File: src/rtl/rx_pad_scheduler_pkg.sv
// rx_pkg: shared constants and pad engine state encoding
// for the receive line-gap recovery block.
package rx_pkg;
  localparam int NUM_CH = 4;
  localparam logic [15:0] LINE_WORDS = 16'h0050;
  localparam logic [15:0] FRAME_WORDS = 16'h9600;
  localparam logic [19:0] WD_LIMIT = 20'h23500;
  localparam logic [11:0] PAD_VALUE = 12'h000;

  typedef enum logic [1:0] {
    IDLE,
    PAD,
    DONE
  } pad_state_e;
endpackage

File: src/rtl/rx_pad_scheduler_if.sv
// rx_pad_scheduler_if: packet inputs from the collectors and
// the pad write port / status toward the channel memories.
interface rx_pad_scheduler_if;
  import rx_pkg::*;

  logic [NUM_CH-1:0]    pkt_start;
  logic [16*NUM_CH-1:0] pkt_add;
  logic [NUM_CH-1:0]    out_of_link;
  logic [NUM_CH-1:0]    pad_we;
  logic [15:0]          pad_add;
  logic [11:0]          pad_data;
  logic [NUM_CH-1:0]    pad_pending;
  logic                 pad_busy;
  logic [15:0]          lines_padded;

  modport master (
    output pkt_start, pkt_add, out_of_link,
    input  pad_we, pad_add, pad_data,
    input  pad_pending, pad_busy, lines_padded
  );

  modport slave (
    input  pkt_start, pkt_add, out_of_link,
    output pad_we, pad_add, pad_data,
    output pad_pending, pad_busy, lines_padded
  );
endinterface

File: src/rtl/rx_pad_scheduler_watchdog.sv
// rx_pkt_watchdog: per-channel line watchdog, owns the idle
// counter, the pad request and the expected line base.
module rx_pkt_watchdog
  import rx_pkg::*;
#(
  parameter logic [19:0] WD_LIM = WD_LIMIT
) (
  input  logic        Cclk,
  input  logic        rst,
  input  logic        pkt_start_i,
  input  logic [15:0] pkt_add_i,
  input  logic        out_of_link_i,
  input  logic        done_i,
  input  logic        abort_i,
  output logic        req_o,
  output logic [15:0] exp_base_o
);
  logic [19:0] wd_cnt_q, wd_cnt_d;
  logic        req_q, req_d;
  logic [15:0] exp_base_q, exp_base_d;
  logic [16:0] sum;

  // next-state for counter, request and expected base
  always_comb begin
    wd_cnt_d = wd_cnt_q;
    if (pkt_start_i || done_i)
      wd_cnt_d = '0;
    else if (wd_cnt_q != WD_LIM)
      wd_cnt_d = wd_cnt_q + 20'd1;

    req_d = req_q;
    if (wd_cnt_q == WD_LIM - 20'd1 &&
        exp_base_q != FRAME_WORDS)
      req_d = 1'b1;
    if (pkt_start_i || out_of_link_i ||
        done_i || abort_i)
      req_d = 1'b0;

    sum = {1'b0, pkt_add_i} + {1'b0, LINE_WORDS};
    exp_base_d = exp_base_q;
    if (out_of_link_i && exp_base_q == FRAME_WORDS)
      exp_base_d = '0;
    else if (pkt_start_i)
      exp_base_d = (sum > {1'b0, FRAME_WORDS}) ?
                   FRAME_WORDS : sum[15:0];
    else if (done_i)
      exp_base_d = exp_base_q + LINE_WORDS;
  end

  // channel state registers
  always_ff @(posedge Cclk or posedge rst) begin
    if (rst) begin
      wd_cnt_q   <= '0;
      req_q      <= 1'b0;
      exp_base_q <= '0;
    end else begin
      wd_cnt_q   <= wd_cnt_d;
      req_q      <= req_d;
      exp_base_q <= exp_base_d;
    end
  end

  assign req_o      = req_q;
  assign exp_base_o = exp_base_q;
endmodule

File: src/rtl/rx_pad_scheduler.sv
// rx_pad_scheduler: per-channel watchdogs plus one shared
// round-robin zero-pad engine for missing receive lines.
module rx_pad_scheduler
  import rx_pkg::*;
#(
  parameter logic [19:0] WD_LIM = WD_LIMIT
) (
  input logic               Cclk,
  input logic               rst,
  rx_pad_scheduler_if.slave bus
);
  pad_state_e        state_q;
  logic [1:0]        gch_q, rr_q;
  logic [15:0]       base_q, cnt_q;
  logic [NUM_CH-1:0] pad_we_q;
  logic [15:0]       pad_add_q;
  logic [15:0]       lines_padded_q;

  logic [NUM_CH-1:0] req, done, abort;
  logic [15:0]       exp_base [NUM_CH];
  logic              gnt_vld, abort_hit;
  logic [1:0]        gnt_ch;

  for (genvar i = 0; i < NUM_CH; i++) begin : g_ch
    rx_pkt_watchdog #(.WD_LIM(WD_LIM)) u_wd (
      .Cclk          (Cclk),
      .rst           (rst),
      .pkt_start_i   (bus.pkt_start[i]),
      .pkt_add_i     (bus.pkt_add[16*i +: 16]),
      .out_of_link_i (bus.out_of_link[i]),
      .done_i        (done[i]),
      .abort_i       (abort[i]),
      .req_o         (req[i]),
      .exp_base_o    (exp_base[i])
    );
  end

  // round-robin pick, lowest offset from rr_q wins
  always_comb begin
    gnt_vld = 1'b0;
    gnt_ch  = rr_q;
    for (int k = NUM_CH - 1; k >= 0; k--) begin
      if (req[rr_q + 2'(k)]) begin
        gnt_vld = 1'b1;
        gnt_ch  = rr_q + 2'(k);
      end
    end
  end

  // completion and abort strobes back to the granted channel
  always_comb begin
    abort_hit = (state_q == PAD) &&
                (bus.pkt_start[gch_q] ||
                 bus.out_of_link[gch_q]);
    done  = (state_q == DONE) ? (4'b0001 << gch_q) : '0;
    abort = abort_hit ? (4'b0001 << gch_q) : '0;
  end

  // pad engine FSM with registered write port
  always_ff @(posedge Cclk or posedge rst) begin
    if (rst) begin
      state_q        <= IDLE;
      gch_q          <= '0;
      rr_q           <= '0;
      base_q         <= '0;
      cnt_q          <= '0;
      pad_we_q       <= '0;
      pad_add_q      <= '0;
      lines_padded_q <= '0;
    end else begin
      pad_we_q <= '0;
      unique case (state_q)
        IDLE: begin
          if (gnt_vld) begin
            gch_q   <= gnt_ch;
            base_q  <= exp_base[gnt_ch];
            cnt_q   <= '0;
            rr_q    <= gnt_ch + 2'd1;
            state_q <= PAD;
          end
        end
        PAD: begin
          if (abort_hit) begin
            state_q <= IDLE;
          end else begin
            pad_we_q  <= 4'b0001 << gch_q;
            pad_add_q <= base_q + cnt_q;
            cnt_q     <= cnt_q + 16'd1;
            if (cnt_q == LINE_WORDS - 16'd1)
              state_q <= DONE;
          end
        end
        DONE: begin
          if (lines_padded_q != 16'hFFFF)
            lines_padded_q <= lines_padded_q + 16'd1;
          state_q <= IDLE;
        end
        default: state_q <= IDLE;
      endcase
    end
  end

  assign bus.pad_we       = pad_we_q;
  assign bus.pad_add      = pad_add_q;
  assign bus.pad_data     = PAD_VALUE;
  assign bus.pad_pending  = req;
  assign bus.pad_busy     = (state_q != IDLE);
  assign bus.lines_padded = lines_padded_q;
endmodule
File: src/flat_wrapper.sv
// flat-port wrapper written by rule: the top's interface ports become plain ports
module rx_pad_scheduler_flat import rx_pkg::*;
#(
  parameter logic [19:0] WD_LIM = WD_LIMIT
)
  (Cclk, rst, bus_pkt_start, bus_pkt_add, bus_out_of_link, bus_pad_we, bus_pad_add, bus_pad_data, bus_pad_pending, bus_pad_busy, bus_lines_padded);
  rx_pad_scheduler_if bus_i ();
  input logic Cclk;
  input logic rst;
  input wire logic [$bits(bus_i.pkt_start)-1:0] bus_pkt_start;
  input wire logic [$bits(bus_i.pkt_add)-1:0] bus_pkt_add;
  input wire logic [$bits(bus_i.out_of_link)-1:0] bus_out_of_link;
  output wire logic [$bits(bus_i.pad_we)-1:0] bus_pad_we;
  output wire logic [$bits(bus_i.pad_add)-1:0] bus_pad_add;
  output wire logic [$bits(bus_i.pad_data)-1:0] bus_pad_data;
  output wire logic [$bits(bus_i.pad_pending)-1:0] bus_pad_pending;
  output wire logic [$bits(bus_i.pad_busy)-1:0] bus_pad_busy;
  output wire logic [$bits(bus_i.lines_padded)-1:0] bus_lines_padded;
  assign bus_i.pkt_start = bus_pkt_start;
  assign bus_i.pkt_add = bus_pkt_add;
  assign bus_i.out_of_link = bus_out_of_link;
  assign bus_pad_we = bus_i.pad_we;
  assign bus_pad_add = bus_i.pad_add;
  assign bus_pad_data = bus_i.pad_data;
  assign bus_pad_pending = bus_i.pad_pending;
  assign bus_pad_busy = bus_i.pad_busy;
  assign bus_lines_padded = bus_i.lines_padded;
  rx_pad_scheduler #(.WD_LIM(WD_LIM)) u_core (.Cclk(Cclk), .rst(rst), .bus(bus_i));
endmodule
File: config.mk
export PLATFORM = ihp-sg13g2
export DESIGN_NAME = rx_pad_scheduler_flat
export DESIGN_NICKNAME = d
export VERILOG_FILES = /design/src/rtl/rx_pad_scheduler_pkg.sv /design/src/rtl/rx_pad_scheduler_if.sv /design/src/rtl/rx_pad_scheduler_watchdog.sv /design/src/rtl/rx_pad_scheduler.sv /design/src/flat_wrapper.sv
export SDC_FILE = /design/constraint.sdc
export NUM_CORES = 1
export LEC_CHECK = 0
export BUFFER_PORTS_ARGS = -buffer_cell sg13g2_buf_4
export CAP_MARGIN = 10
export CORE_MARGIN = 20
export CORE_UTILIZATION = 32
export DETAILED_ROUTE_END_ITERATION = 10
export GPL_ROUTABILITY_DRIVEN = 0
export PLACE_DENSITY_LB_ADDON = 0.05
export SLEW_MARGIN = 20
export SYNTH_ARGS = -nofsm -noshare
export SYNTH_HDL_FRONTEND = slang
export SYNTH_HIERARCHICAL = 1
export SYNTH_SLANG_ARGS = --single-unit
File: constraint.sdc
create_clock -name Cclk -period 3.5 [get_ports Cclk]
set_clock_uncertainty 0.05 [all_clocks]
set_input_delay 0.175 -clock Cclk [delete_from_list [all_inputs] [get_ports Cclk]]
set_output_delay 0.175 -clock Cclk [all_outputs]
set_load 0.03 [all_outputs]
==> impl_metrics.py, run 1 <==
metrics = {
    "run_status": {
        "outcome": "complete, no violations",
    },
    "routing": {
        "ant_nets": 0,
        "viasPerCell": 6.50,
        "routed_wl_um": 51600,
        "drc": 0,
        "vias": 10535,
        "drtIter0Drc": 401,
        "drtPass1Iterations": 4,
        "wire_per_inst_um": 31.8,
    },
    "cells_and_area": {
        "stdcell_count": 1621,
        "drive_gt1_share_pct": 9.69,
        "n_fill_cell": 4620,
        "multiInputGateArea_um2": 11500,
        "seqCellArea_um2": 10900,
        "areaGrowthSynthToFinish_pct": 14.4,
        "final_area_um2": 26900,
        "fin_nets": 1696,
        "n_antenna_cell": 0,
    },
    "clock_network": {
        "post_cts_resized": 0,
        "clk_path_buf_depth": 3,
        "cts.sinks": 222,
        "cts_made_buffers": 33,
        "ctsRootBufferMaster": "buf_8",
        "htreeDepth": 2,
        "post-cts-setup-buffers": 0,
        "clock_latency_ns": 0.32,
        "clk_pin_slew_ns": 0.03,
        "postCtsHoldBufs": 24,
        "cts_tree": "done",
    },
    "timing": {
        "finalSetupViolCount": 0,
        "hold_violations": 0,
        "layout_setup_ws_ns": 1.43,
        "rsz0062_at_grt": "false",
        "finalCriticalPeriod_ns": 2.07,
        "tightest_slew_ns": 0.608,
        "max-slew-margin-rel_pct": 75.8,
        "setup-tns-final_ns": 0,
        "drv_fanout": 0,
        "fin_crit_sh_pct": 59.0,
        "slew_violations": 0,
        "fmax_mhz": 484,
    },
    "worst_setup_path": {
        "r2r_setup_slack_ns": 1.43,
        "r2r-start": "u_core/state_q[1]$_DFFE_PP0P_",
        "cp-end-kind": "register",
        "crit_path_start_kind": "register",
        "r2r-end": "u_core/g_ch[0].u_wd/exp_base_o[10]$_DFFE_PP0P_",
        "path_cells": "nand2b_1 -> nor3_1 -> inv_1 -> nor3_1 -> nand3_1 -> xor2_1 -> a221oi_1",
        "worst-path-buf-inv": 1,
        "critPathTopFamily": "simple AND/OR/NAND/NOR gates",
        "crit_top_cell": "nor3_1",
        "cp.depth": 7,
        "cp.required_ns": 3.62,
        "slowest_stage": "nor3_1",
        "cpPeakStageDelay_ns": 0.48,
        "reg2regPathDepth": 7,
        "path_class": "reg2reg",
        "crit_fanout": 7,
        "cp_data_arrival_time_ns": 2.18,
    },
    "worst_hold_path": {
        "min_path_type": "in2reg",
        "min_delay_worst_endpoint": "u_core/g_ch[1].u_wd/exp_base_o[15]$_DFFE_PP0P_",
        "min_from": "bus_pkt_add[29]",
        "min_path_cells": 3,
    },
    "place": {
        "dpl.cell_count": 1562,
        "port_buffers": 114,
        "place_hpwl_um": 40700,
        "place_ws_ns": 1.43,
        "placed_area_um2": 25100,
    },
    "global_routing": {
        "grt_overflow_total": 0,
        "use_metal4_pct": 0,
        "grt_pass1_wl_um": 79300,
        "track_usage_pct": 6.90,
        "antenna_found_initial": 0,
        "grtUsagemetal3_pct": 11.9,
        "globalRoute.busiestLayer": "Metal2",
        "use_metal2_pct": 16.2,
        "grt_max_degree": 9,
        "grt_pass1_vias": 11261,
    },
    "synthesis": {
        "synth.distinct_cells": 33,
        "synthSimpleGateAreaFrac_pct": 24.4,
        "syn-cell-area_um2": 23500,
        "syn_avg_cell_area_um2": 16.3,
        "synth_seq_area_share_pct": 46.3,
        "yosys_warnings": 8,
        "synth_area_leader_cell": "dfrbpq_1",
        "yosys-mux-area-fraction_pct": 4.06,
        "synth_xor_area_share_pct": 11.5,
        "synth_top_area_share_pct": 46.3,
        "synth-compound-area-share_pct": 9.00,
        "syn-instance-count": 1439,
        "synth_seq_cells": 222,
        "synthFlopType": "dfrbpq_1",
        "yosys-top-cells-area": "dfrbpq_1 (46%), xnor2_1 (6.7%), nor2_1 (5.6%), xor2_1 (4.8%), nand2_1 (3.5%)",
        "synth_comb_area_leader": "simple AND/OR/NAND/NOR gates",
    },
    "power_and_ir_drop": {
        "vdd_ir_drop_max_mv": 3.40,
        "p_per_area_nw_per_um2": 223,
        "p_leak_uw": 3.00,
    },
    "floorplanning": {
        "core_area_um2": 72700,
        "die_w_um": 311,
        "rows": 71,
        "die_area_um2": 96800,
        "ioPinCount": 127,
        "initial_utilization_pct": 32.4,
        "num_tap_cells": 0,
        "die_h_um": 311,
    },
    "flow_run": {
        "cap_viol_max_count": 0,
    },
}
## layout by cell type, fill, tap and decap left out, drive strengths merged
cell type and instances:
dfrbpq 222, dlygate4sd3 25, and2 25, nand3b 5
tielo 12, or4 3, and3 19, xor2 78
a22oi 32, a21o 28, mux2 19, buf 221
or3 17, nor2 183, and4 19, a221oi 28
mux4 16, nand2b 21, nand3 78, nand4 41
or2 16, xnor2 108, inv 79, a21oi 44
o21ai 67, nor2b 15, nand2 113, nor3 46
nor4 41
## cells in the mapped netlist, types with 16 or more instances
master,number
nand2_1,113
nand3_1,78
or2_1,16
nand4_1,41
and3_1,19
a22oi_1,32
nor2_1,183
nand2b_1,21
or3_1,17
a221oi_1,28
nor4_1,41
xnor2_1,108
nor3_1,41
mux4_1,16
and2_1,25
dfrbpq_1,222
o21ai_1,67
xor2_1,78
mux2_1,19
a21oi_1,44
buf_1,61
a21o_1,28
inv_1,78
## area by class of cell
cell class / count / area share, %
timing repair buffer: 213 / 9.66
multi-input combinational: 1062 / 42.8
clock buffer: 33 / 5.16
sequential: 222 / 40.4
clock inverter: 1 / 0.0270
inverter: 78 / 1.58
tie: 12 / 0.324
## cells by family (layout without fill, tap and decap cells)
family | after synthesis | after routing
multiplexers | 35 | 35
buffers and inverters | 154 | 325
AO/OA/AOI/OAI | 199 | 199
AND/OR/NAND/NOR | 642 | 642
XOR/XNOR | 186 | 186
other | 1 | 12
flip-flops | 222 | 222
## report_power, final
part | switching [uW] | internal [uW] | total (uW)
Clock | 756 | 1260 | 2020
Sequential | 93.4 | 3520 | 3620
Combinational | 194 | 167 | 361
Total | 1040 | 4950 | 6000
## stage by stage
stage | total power (uW) | hold WS [ns] | util, %
final | 6000 | 0.0302 | 37.0
after CTS | 6040 | 0.00135 | 37.0
after global placement | 3990 | 0.226 | 34.5
after floorplan | 3820 | 0.186 | -
after detailed placement | 3990 | 0.229 | 34.5
after global routing | 6180 | 0.00384 | 37.0
## worst max path at each step
stage                                  start                                             end  slack (ns)
2_1_floorplan                            rst                    u_core/base_q[0]$_DFFE_PP0P_        1.78
3_3_place_gp   u_core/state_q[1]$_DFFE_PP0P_  u_core/g_ch[0].u_wd/exp_base_o[11]$_DFFE_PP0P_        1.44
3_5_place_dp   u_core/state_q[1]$_DFFE_PP0P_  u_core/g_ch[0].u_wd/exp_base_o[10]$_DFFE_PP0P_        1.43
4_1_cts        u_core/state_q[1]$_DFFE_PP0P_  u_core/g_ch[0].u_wd/exp_base_o[10]$_DFFE_PP0P_        1.43
5_1_grt        u_core/state_q[1]$_DFFE_PP0P_  u_core/g_ch[0].u_wd/exp_base_o[10]$_DFFE_PP0P_        1.22
6_report       u_core/state_q[1]$_DFFE_PP0P_  u_core/g_ch[0].u_wd/exp_base_o[10]$_DFFE_PP0P_        1.43
## worst register-to-register path, stage delays in order, from the launching register on
cell      delay, ns
dfrbpq_1       0.20
nand2b_1       0.30
nor3_1         0.48
inv_1          0.12
nor3_1         0.29
nand3_1        0.19
xor2_1         0.13
a221oi_1       0.15
## state kept, by name, summed over array words and instances, names as in the netlist
signal	flops
u_core/state_q	2
u_core/cnt_q	16
u_core/g_ch.u_wd/wd_cnt_q	80
u_core/gch_q	2
u_core/bus.pad_we	4
u_core/rr_q	2
u_core/bus.lines_padded	16
u_core/bus.pad_add	16
u_core/g_ch.u_wd/req_o	4
u_core/g_ch.u_wd/exp_base_o	64
u_core/base_q	16
## per-layer routing
| metal | wire length, um | share of wire [%] | vias to the layer above |
|---|---|---|---|
| Metal1 | - | - | 5531 |
| Metal5 | 0 | 0 | - |
| Metal4 | 501 | 0.97 | 0 |
| Metal2 | 26400 | 51 | 4905 |
| Metal3 | 24700 | 48 | 99 |
(Power assumes the default switching activity.)
==> inputs of run 2 (changes only) <==
==> constraint.sdc (replaced) <==
create_clock -name Cclk -period 1.8 [get_ports Cclk]
set_clock_uncertainty 0.05 [all_clocks]
set_input_delay 0.09 -clock Cclk [delete_from_list [all_inputs] [get_ports Cclk]]
set_output_delay 0.09 -clock Cclk [all_outputs]
set_load 0.03 [all_outputs]
==> impl_metrics.py, run 2 (synthesis results as in run 1) <==
metrics = {
    "timing": {
        "finalSetupViolCount": 0,
        "max-slew-margin-rel_pct": 82.3,
        "tightest_slew_ns": 0.443,
        "finalCriticalPeriod_ns": 1.77,
        "hold_violations": 0,
        "fmax_mhz": 564,
        "rsz0062_at_grt": "true",
        "setup-tns-final_ns": 0,
        "drv_fanout": 0,
        "fin_crit_sh_pct": 98.5,
        "slew_violations": 0,
    },
    "floorplanning": {
        "die_h_um": 311,
        "ioPinCount": 127,
        "die_w_um": 311,
        "core_area_um2": 72700,
        "die_area_um2": 96800,
        "initial_utilization_pct": 32.4,
        "rows": 71,
        "num_tap_cells": 0,
    },
    "cells_and_area": {
        "layout_commonest_cell": "dfrbpq_1",
        "n_fill_cell": 4584,
        "fin_nets": 1788,
        "n_antenna_cell": 0,
        "drive_gt1_share_pct": 10.7,
        "final_cell_mix": "dfrbpq_1 (220), nor2_1 (182), buf_1 (130)",
        "largest_register_ffs": 80,
        "areaGrowthSynthToFinish_pct": 18.6,
        "largest_register": "u_core/g_ch.u_wd/wd_cnt_q",
        "stdcell_count": 1713,
        "postLayoutCoreUtil_pct": 38.4,
    },
    "worst_setup_path": {
        "r2r-end": "u_core/bus.pad_add[15]$_DFFE_PP0P_",
        "cpPeakStageDelay_ns": 0.21,
        "path_cells": "nand2_1 -> a21o_1 -> a21oi_1 -> nand3_1 -> a22oi_1 -> nor3_2 -> a221oi_1 -> buf_2 -> nor2_2 -> mux2_1 -> nand4_1",
        "worst-path-buf-inv": 1,
        "crit_fanout": 5,
        "slowest_stage": "dfrbpq_1",
        "critPathTopFamily": "compound AO/OA/AOI/OAI gates",
        "r2r_setup_slack_ns": 0.03,
        "reg2regPathDepth": 11,
        "cp_data_arrival_time_ns": 1.91,
        "r2r-start": "u_core/cnt_q[7]$_DFFE_PP0P_",
        "cp.required_ns": 1.93,
        "crit_path_start_kind": "register",
        "cp-end-kind": "register",
        "path_class": "reg2reg",
    },
    "routing": {
        "ant_nets": 0,
        "drtPass1Iterations": 4,
        "routed_wl_um": 52900,
        "vias": 10900,
        "drtIter0Drc": 363,
        "wire_per_inst_um": 30.9,
        "viasPerCell": 6.36,
        "drc": 0,
    },
    "global_routing": {
        "grt_overflow_total": 0,
        "grt_pass1_vias": 11467,
        "antenna_found_initial": 0,
        "grt_pass1_wl_um": 81100,
        "track_usage_pct": 7.07,
        "grt_max_degree": 9,
    },
    "place": {
        "dpl.cell_count": 1625,
        "place_hpwl_um": 41700,
        "port_buffers": 114,
    },
    "worst_hold_path": {
        "min_from": "bus_pkt_add[44]",
        "min_path_type": "in2reg",
        "min_delay_worst_endpoint": "u_core/g_ch[2].u_wd/exp_base_o[12]$_DFFE_PP0P_",
        "min_path_cells": 4,
    },
    "power_and_ir_drop": {
        "p_leak_uw": 2.94,
        "power.total_uw": 11700,
        "p_per_area_nw_per_um2": 421,
        "vdd_ir_drop_max_mv": 13.5,
    },
    "clock_network": {
        "clk_pin_slew_ns": 0.03,
        "cts_made_buffers": 33,
        "ctsRootBufferMaster": "buf_8",
        "clk_path_buf_depth": 3,
        "cts.sinks": 222,
        "htreeDepth": 2,
        "clock_latency_ns": 0.32,
        "cts_tree": "done",
    },
    "flow_run": {
        "cap_viol_max_count": 0,
    },
    "run_status": {
        "outcome": "complete, no violations",
    },
}
==> run 2: cell count changes in the layout (fill, tap and decap cells not counted), sizes merged <==
cell	delta
buf	+70
dlygate4sd3	+22
==> run 2: how the worst max path moves through the flow <==
stage	startpoint	to	slack [ns]	cells past startpoint
after detailed placement	u_core/base_q[1]$_DFFE_PP0P_	u_core/bus.pad_add[15]$_DFFE_PP0P_	0.02	10
after CTS	bus_pkt_add[8]	u_core/g_ch[0].u_wd/exp_base_o[15]$_DFFE_PP0P_	0.02	9
after floorplan	u_core/g_ch[2].u_wd/req_o$_DFFE_PP0P_	u_core/base_q[5]$_DFFE_PP0P_	0.12	9
after global routing	u_core/cnt_q[0]$_DFFE_PP0P_	u_core/bus.pad_add[15]$_DFFE_PP0P_	-0.12	11
final	u_core/cnt_q[7]$_DFFE_PP0P_	u_core/bus.pad_add[15]$_DFFE_PP0P_	0.03	11
after global placement	u_core/base_q[1]$_DFFE_PP0P_	u_core/bus.pad_add[15]$_DFFE_PP0P_	0.07	10
==> run 2: repair_timing <==
| action | CTS | global route |
|---|---|---|
| hold buffers | 47 | 1 |
| setup endpoints to repair | 0 | 29 |
| setup buffers | 0 | 7 |
| resized for setup | 0 | 13 |
| hold endpoints to repair | 46 | 1 |
==> run 2: cell type report <==
| cell class | count | area (um^2) | area share, % |
|---|---|---|---|
| multi-input combinational | 1062 | 11600 | 41.5 |
| tie | 12 | 87.1 | 0.312 |
| clock inverter | 1 | 7.26 | 0.0260 |
| timing repair buffer | 305 | 3520 | 12.6 |
| sequential | 222 | 10900 | 39.0 |
| inverter | 78 | 425 | 1.52 |
| clock buffer | 33 | 1390 | 4.98 |
==> run 2: tightest hold or removal path, delay by kind of cell <==
| kind | cells | cell delay [ns] |
|---|---|---|
| compound gates | 1 | 0.05 |
| xor+xnor | 1 | 0.07 |
| buf+inv | 1 | 0.06 |
| simple gates | 1 | 0.08 |
==> run 2: stage by stage <==
step           worst slack (ns)  hold WS (ns)  cell area, um^2
6_report                 0.0275        0.0136            27900
5_1_grt                  -0.124       0.00166            27900
4_1_cts                  0.0201      0.000199            27800
3_5_place_dp             0.0250         0.224            25600
3_3_place_gp             0.0712         0.226            25600
2_1_floorplan             0.116         0.101            23600
==> run 2: power by group <==
part | total, uW | internal [uW] | switching (uW)
Clock | 3940 | 2450 | 1480
Combinational | 796 | 364 | 432
Sequential | 7000 | 6850 | 148
==> run 2: routing by layer <==
metal	up-vias	part of all wire, %	global-route usage [%]	wire, um
Metal1	5723	-	-	-
Metal2	5057	52	16.9	27500
Metal3	120	47	11.9	24800
Metal4	0	1.1	0	582
Metal5	-	0	0	0
==> inputs of run 3 (changes only) <==
--- a/config.mk
+++ b/config.mk
@@ -5,6 +5,7 @@
 export SDC_FILE = /design/constraint.sdc
 export NUM_CORES = 1
 export LEC_CHECK = 0
+export ABC_AREA = 1
 export BUFFER_PORTS_ARGS = -buffer_cell sg13g2_buf_4
 export CAP_MARGIN = 10
 export CORE_MARGIN = 20
==> constraint.sdc (replaced) <==
create_clock -name Cclk -period 1.8 [get_ports Cclk]
set_clock_uncertainty 0.05 [all_clocks]
set_input_delay 0.36 -clock Cclk [delete_from_list [all_inputs] [get_ports Cclk]]
set_output_delay 0.36 -clock Cclk [all_outputs]
set_load 0.03 [all_outputs]
==> impl_metrics.py, run 3 <==
metrics = {
    "clock_network": {
        "cts_made_buffers": 33,
        "cts.sinks": 222,
        "cts_tree": "done",
        "clock_latency_ns": 0.31,
        "clk_pin_slew_ns": 0.03,
        "postCtsHoldBufs": 0,
        "htreeDepth": 2,
        "clk_path_buf_depth": 3,
        "ctsRootBufferMaster": "buf_8",
    },
    "synthesis": {
        "synth.distinct_cells": 35,
        "synthFlopType": "dfrbpq_1",
        "synth_commonest_cells": "nand2_1 (286), inv_1 (285), nor2_1 (271)",
        "syn-instance-count": 1824,
        "yosys-top-cells-area": "dfrbpq_1 (45%), nand2_1 (8.6%), nor2_1 (8.1%), inv_1 (6.4%), a21oi_1 (5.4%)",
        "synth_seq_cells": 222,
        "yosys_warnings": 8,
        "syn-cell-area_um2": 24100,
        "syn_avg_cell_area_um2": 13.2,
        "synth.most_common_cell": "nand2_1",
        "synth_top_area_share_pct": 45.0,
        "synth_seq_area_share_pct": 45.0,
        "synth_area_leader_cell": "dfrbpq_1",
    },
    "cells_and_area": {
        "fin_nets": 2211,
        "postLayoutCoreUtil_pct": 38.7,
        "largest_register_ffs": 80,
        "largest_register": "u_core/g_ch.u_wd/wd_cnt_q",
        "n_antenna_cell": 0,
        "areaGrowthSynthToFinish_pct": 17.8,
        "final_cell_mix": "inv_1 (284), nand2_1 (283), nor2_1 (267)",
        "final_area_um2": 28400,
        "layout_commonest_cell": "inv_1",
        "drive_gt1_share_pct": 11.7,
    },
    "timing": {
        "finalCriticalPeriod_ns": 1.78,
        "tightest_slew_ns": 0.298,
        "drv_fanout": 0,
        "layout_setup_ws_ns": 0.0229,
        "rsz0062_at_grt": "true",
        "fin_crit_sh_pct": 98.7,
        "hold_violations": 0,
        "fin_hold_ws_ns": 0.181,
        "fmax_mhz": 563,
        "finalSetupViolCount": 0,
        "setup-tns-final_ns": 0,
        "max-slew-margin-rel_pct": 88.1,
        "slew_violations": 0,
    },
    "worst_hold_path": {
        "min_path_type": "in2reg",
    },
    "power_and_ir_drop": {
        "p_leak_uw": 2.92,
        "vdd_ir_drop_max_mv": 10.1,
        "p_per_area_nw_per_um2": 517,
    },
    "place": {
        "place_hpwl_um": 46600,
        "placed_area_um2": 26900,
        "place_ws_ns": -0.158,
        "port_buffers": 114,
    },
    "flow_run": {
        "cap_viol_max_count": 0,
    },
    "global_routing": {
        "track_usage_pct": 7.41,
        "grt_pass1_vias": 12974,
        "grt_pass1_wl_um": 86500,
        "grt_overflow_total": 0,
        "grt_max_degree": 9,
        "antenna_found_initial": 0,
    },
    "floorplanning": {
        "num_tap_cells": 0,
        "die_h_um": 315,
        "core_area_um2": 73600,
        "die_area_um2": 99000,
        "rows": 71,
        "die_w_um": 315,
        "initial_utilization_pct": 32.8,
        "ioPinCount": 127,
    },
    "run_status": {
        "outcome": "complete, no violations",
    },
    "worst_setup_path": {
        "crit_fanout": 3,
        "cp-end-kind": "register",
        "path_class": "reg2reg",
        "crit_path_start_kind": "register",
        "cp.required_ns": 1.94,
        "cp_data_arrival_time_ns": 1.92,
    },
    "routing": {
        "routed_wl_um": 56500,
        "wire_per_inst_um": 26.5,
        "drtIter0Drc": 483,
        "drc": 0,
        "vias": 12314,
        "ant_nets": 0,
        "drtPass1Iterations": 4,
        "viasPerCell": 5.76,
    },
}
[run 3: cell count changes in the layout (fill, tap and decap cells not counted), sizes merged, moves of 56 or more]
cell,delta
nor3,+60
nor2,+91
buf,+56
xor2,-58
nand2,+205
xnor2,-61
inv,+215
a21oi,+103
[run 3: path summary, 6_finish.rpt]
check	from	end	slack (ns)	cells past startpoint
max	u_core/base_q[0]$_DFFE_PP0P_	u_core/bus.pad_add[15]$_DFFE_PP0P_	0.02	20
min	bus_pkt_add[35]	u_core/g_ch[2].u_wd/exp_base_o[3]$_DFFE_PP0P_	0.18	3
max in group asynchronous	rst	u_core/bus.pad_we[2]$_DFF_PP0_	0.92	4
max reg2reg	u_core/base_q[0]$_DFFE_PP0P_	u_core/bus.pad_add[15]$_DFFE_PP0P_	0.02	20
min reg2reg	u_core/g_ch[3].u_wd/wd_cnt_q[0]$_DFFE_PP0P_	u_core/g_ch[3].u_wd/wd_cnt_q[0]$_DFFE_PP0P_	0.23	1
min in group asynchronous	rst	u_core/gch_q[1]$_DFFE_PP0P_	0.32	2
[run 3: area by class of cell]
class                      count  area, um^2
clock inverter                 1        7.26
fill                        4847       45100
tie                           12        87.1
inverter                     293        1610
timing repair buffer         314        3200
multi-input combinational   1261       11300
sequential                   222       10900
clock buffer                  33        1390
[run 3: cells by family (layout without fill, tap and decap cells)]
| kind of cell | Yosys count | after routing | synth area share (%) |
|---|---|---|---|
| simple gates | 947 | 947 | 32.8 |
| buf+inv | 340 | 641 | 8.57 |
| compound gates | 247 | 247 | 9.50 |
| flops | 222 | 222 | 45.0 |
| xor+xnor | 67 | 67 | 4.03 |
| other cells | 1 | 12 | 0.0301 |
[run 3: per-stage QoR]
stage / total power, uW / instances
6_report: 14700 / 2136
5_1_grt: 15400 / 2136
4_1_cts: 14800 / 2130
3_5_place_dp: 10800 / 2095
3_3_place_gp: 10800 / 2095
2_1_floorplan: 9650 / 1835
[run 3: layer usage]
layer	up-vias	GRT usage [%]	part of all wire (%)	wire [um]
Metal4	0	0.0345	1.1	609
Metal5	-	0	0	0
Metal1	6646	-	-	-
Metal2	5581	16.3	49	27500
Metal3	87	13.5	50	28400
[run 3: what timing repair did]
action	in CTS	in global routing
resized for setup	0	20
setup buffers	1	6
pin swaps	1	3
setup endpoints to repair	1	36
[run 3: critical path, stage by stage, from the launching register on]
cell	delay [ns]
dfrbpq_1	0.18
nand2_2	0.06
o21ai_1	0.14
nand2_2	0.07
nand2_2	0.05
nand2_2	0.06
nand3_1	0.08
nand3_1	0.11
nand2_2	0.05
nand3_1	0.10
nand2_2	0.05
nand3_1	0.10
nand2_2	0.05
nand3_1	0.10
nand2_2	0.05
nand3_1	0.11
nand2_2	0.07
nand2_2	0.05
nand2_2	0.03
nand3_1	0.07
nand2_1	0.04
[run 3: report_power, final]
group / total (uW) / internal (uW) / switching (uW)
sequential: 7850 / 7510 / 338
clock: 3930 / 2450 / 1480
combinational: 2930 / 1120 / 1820
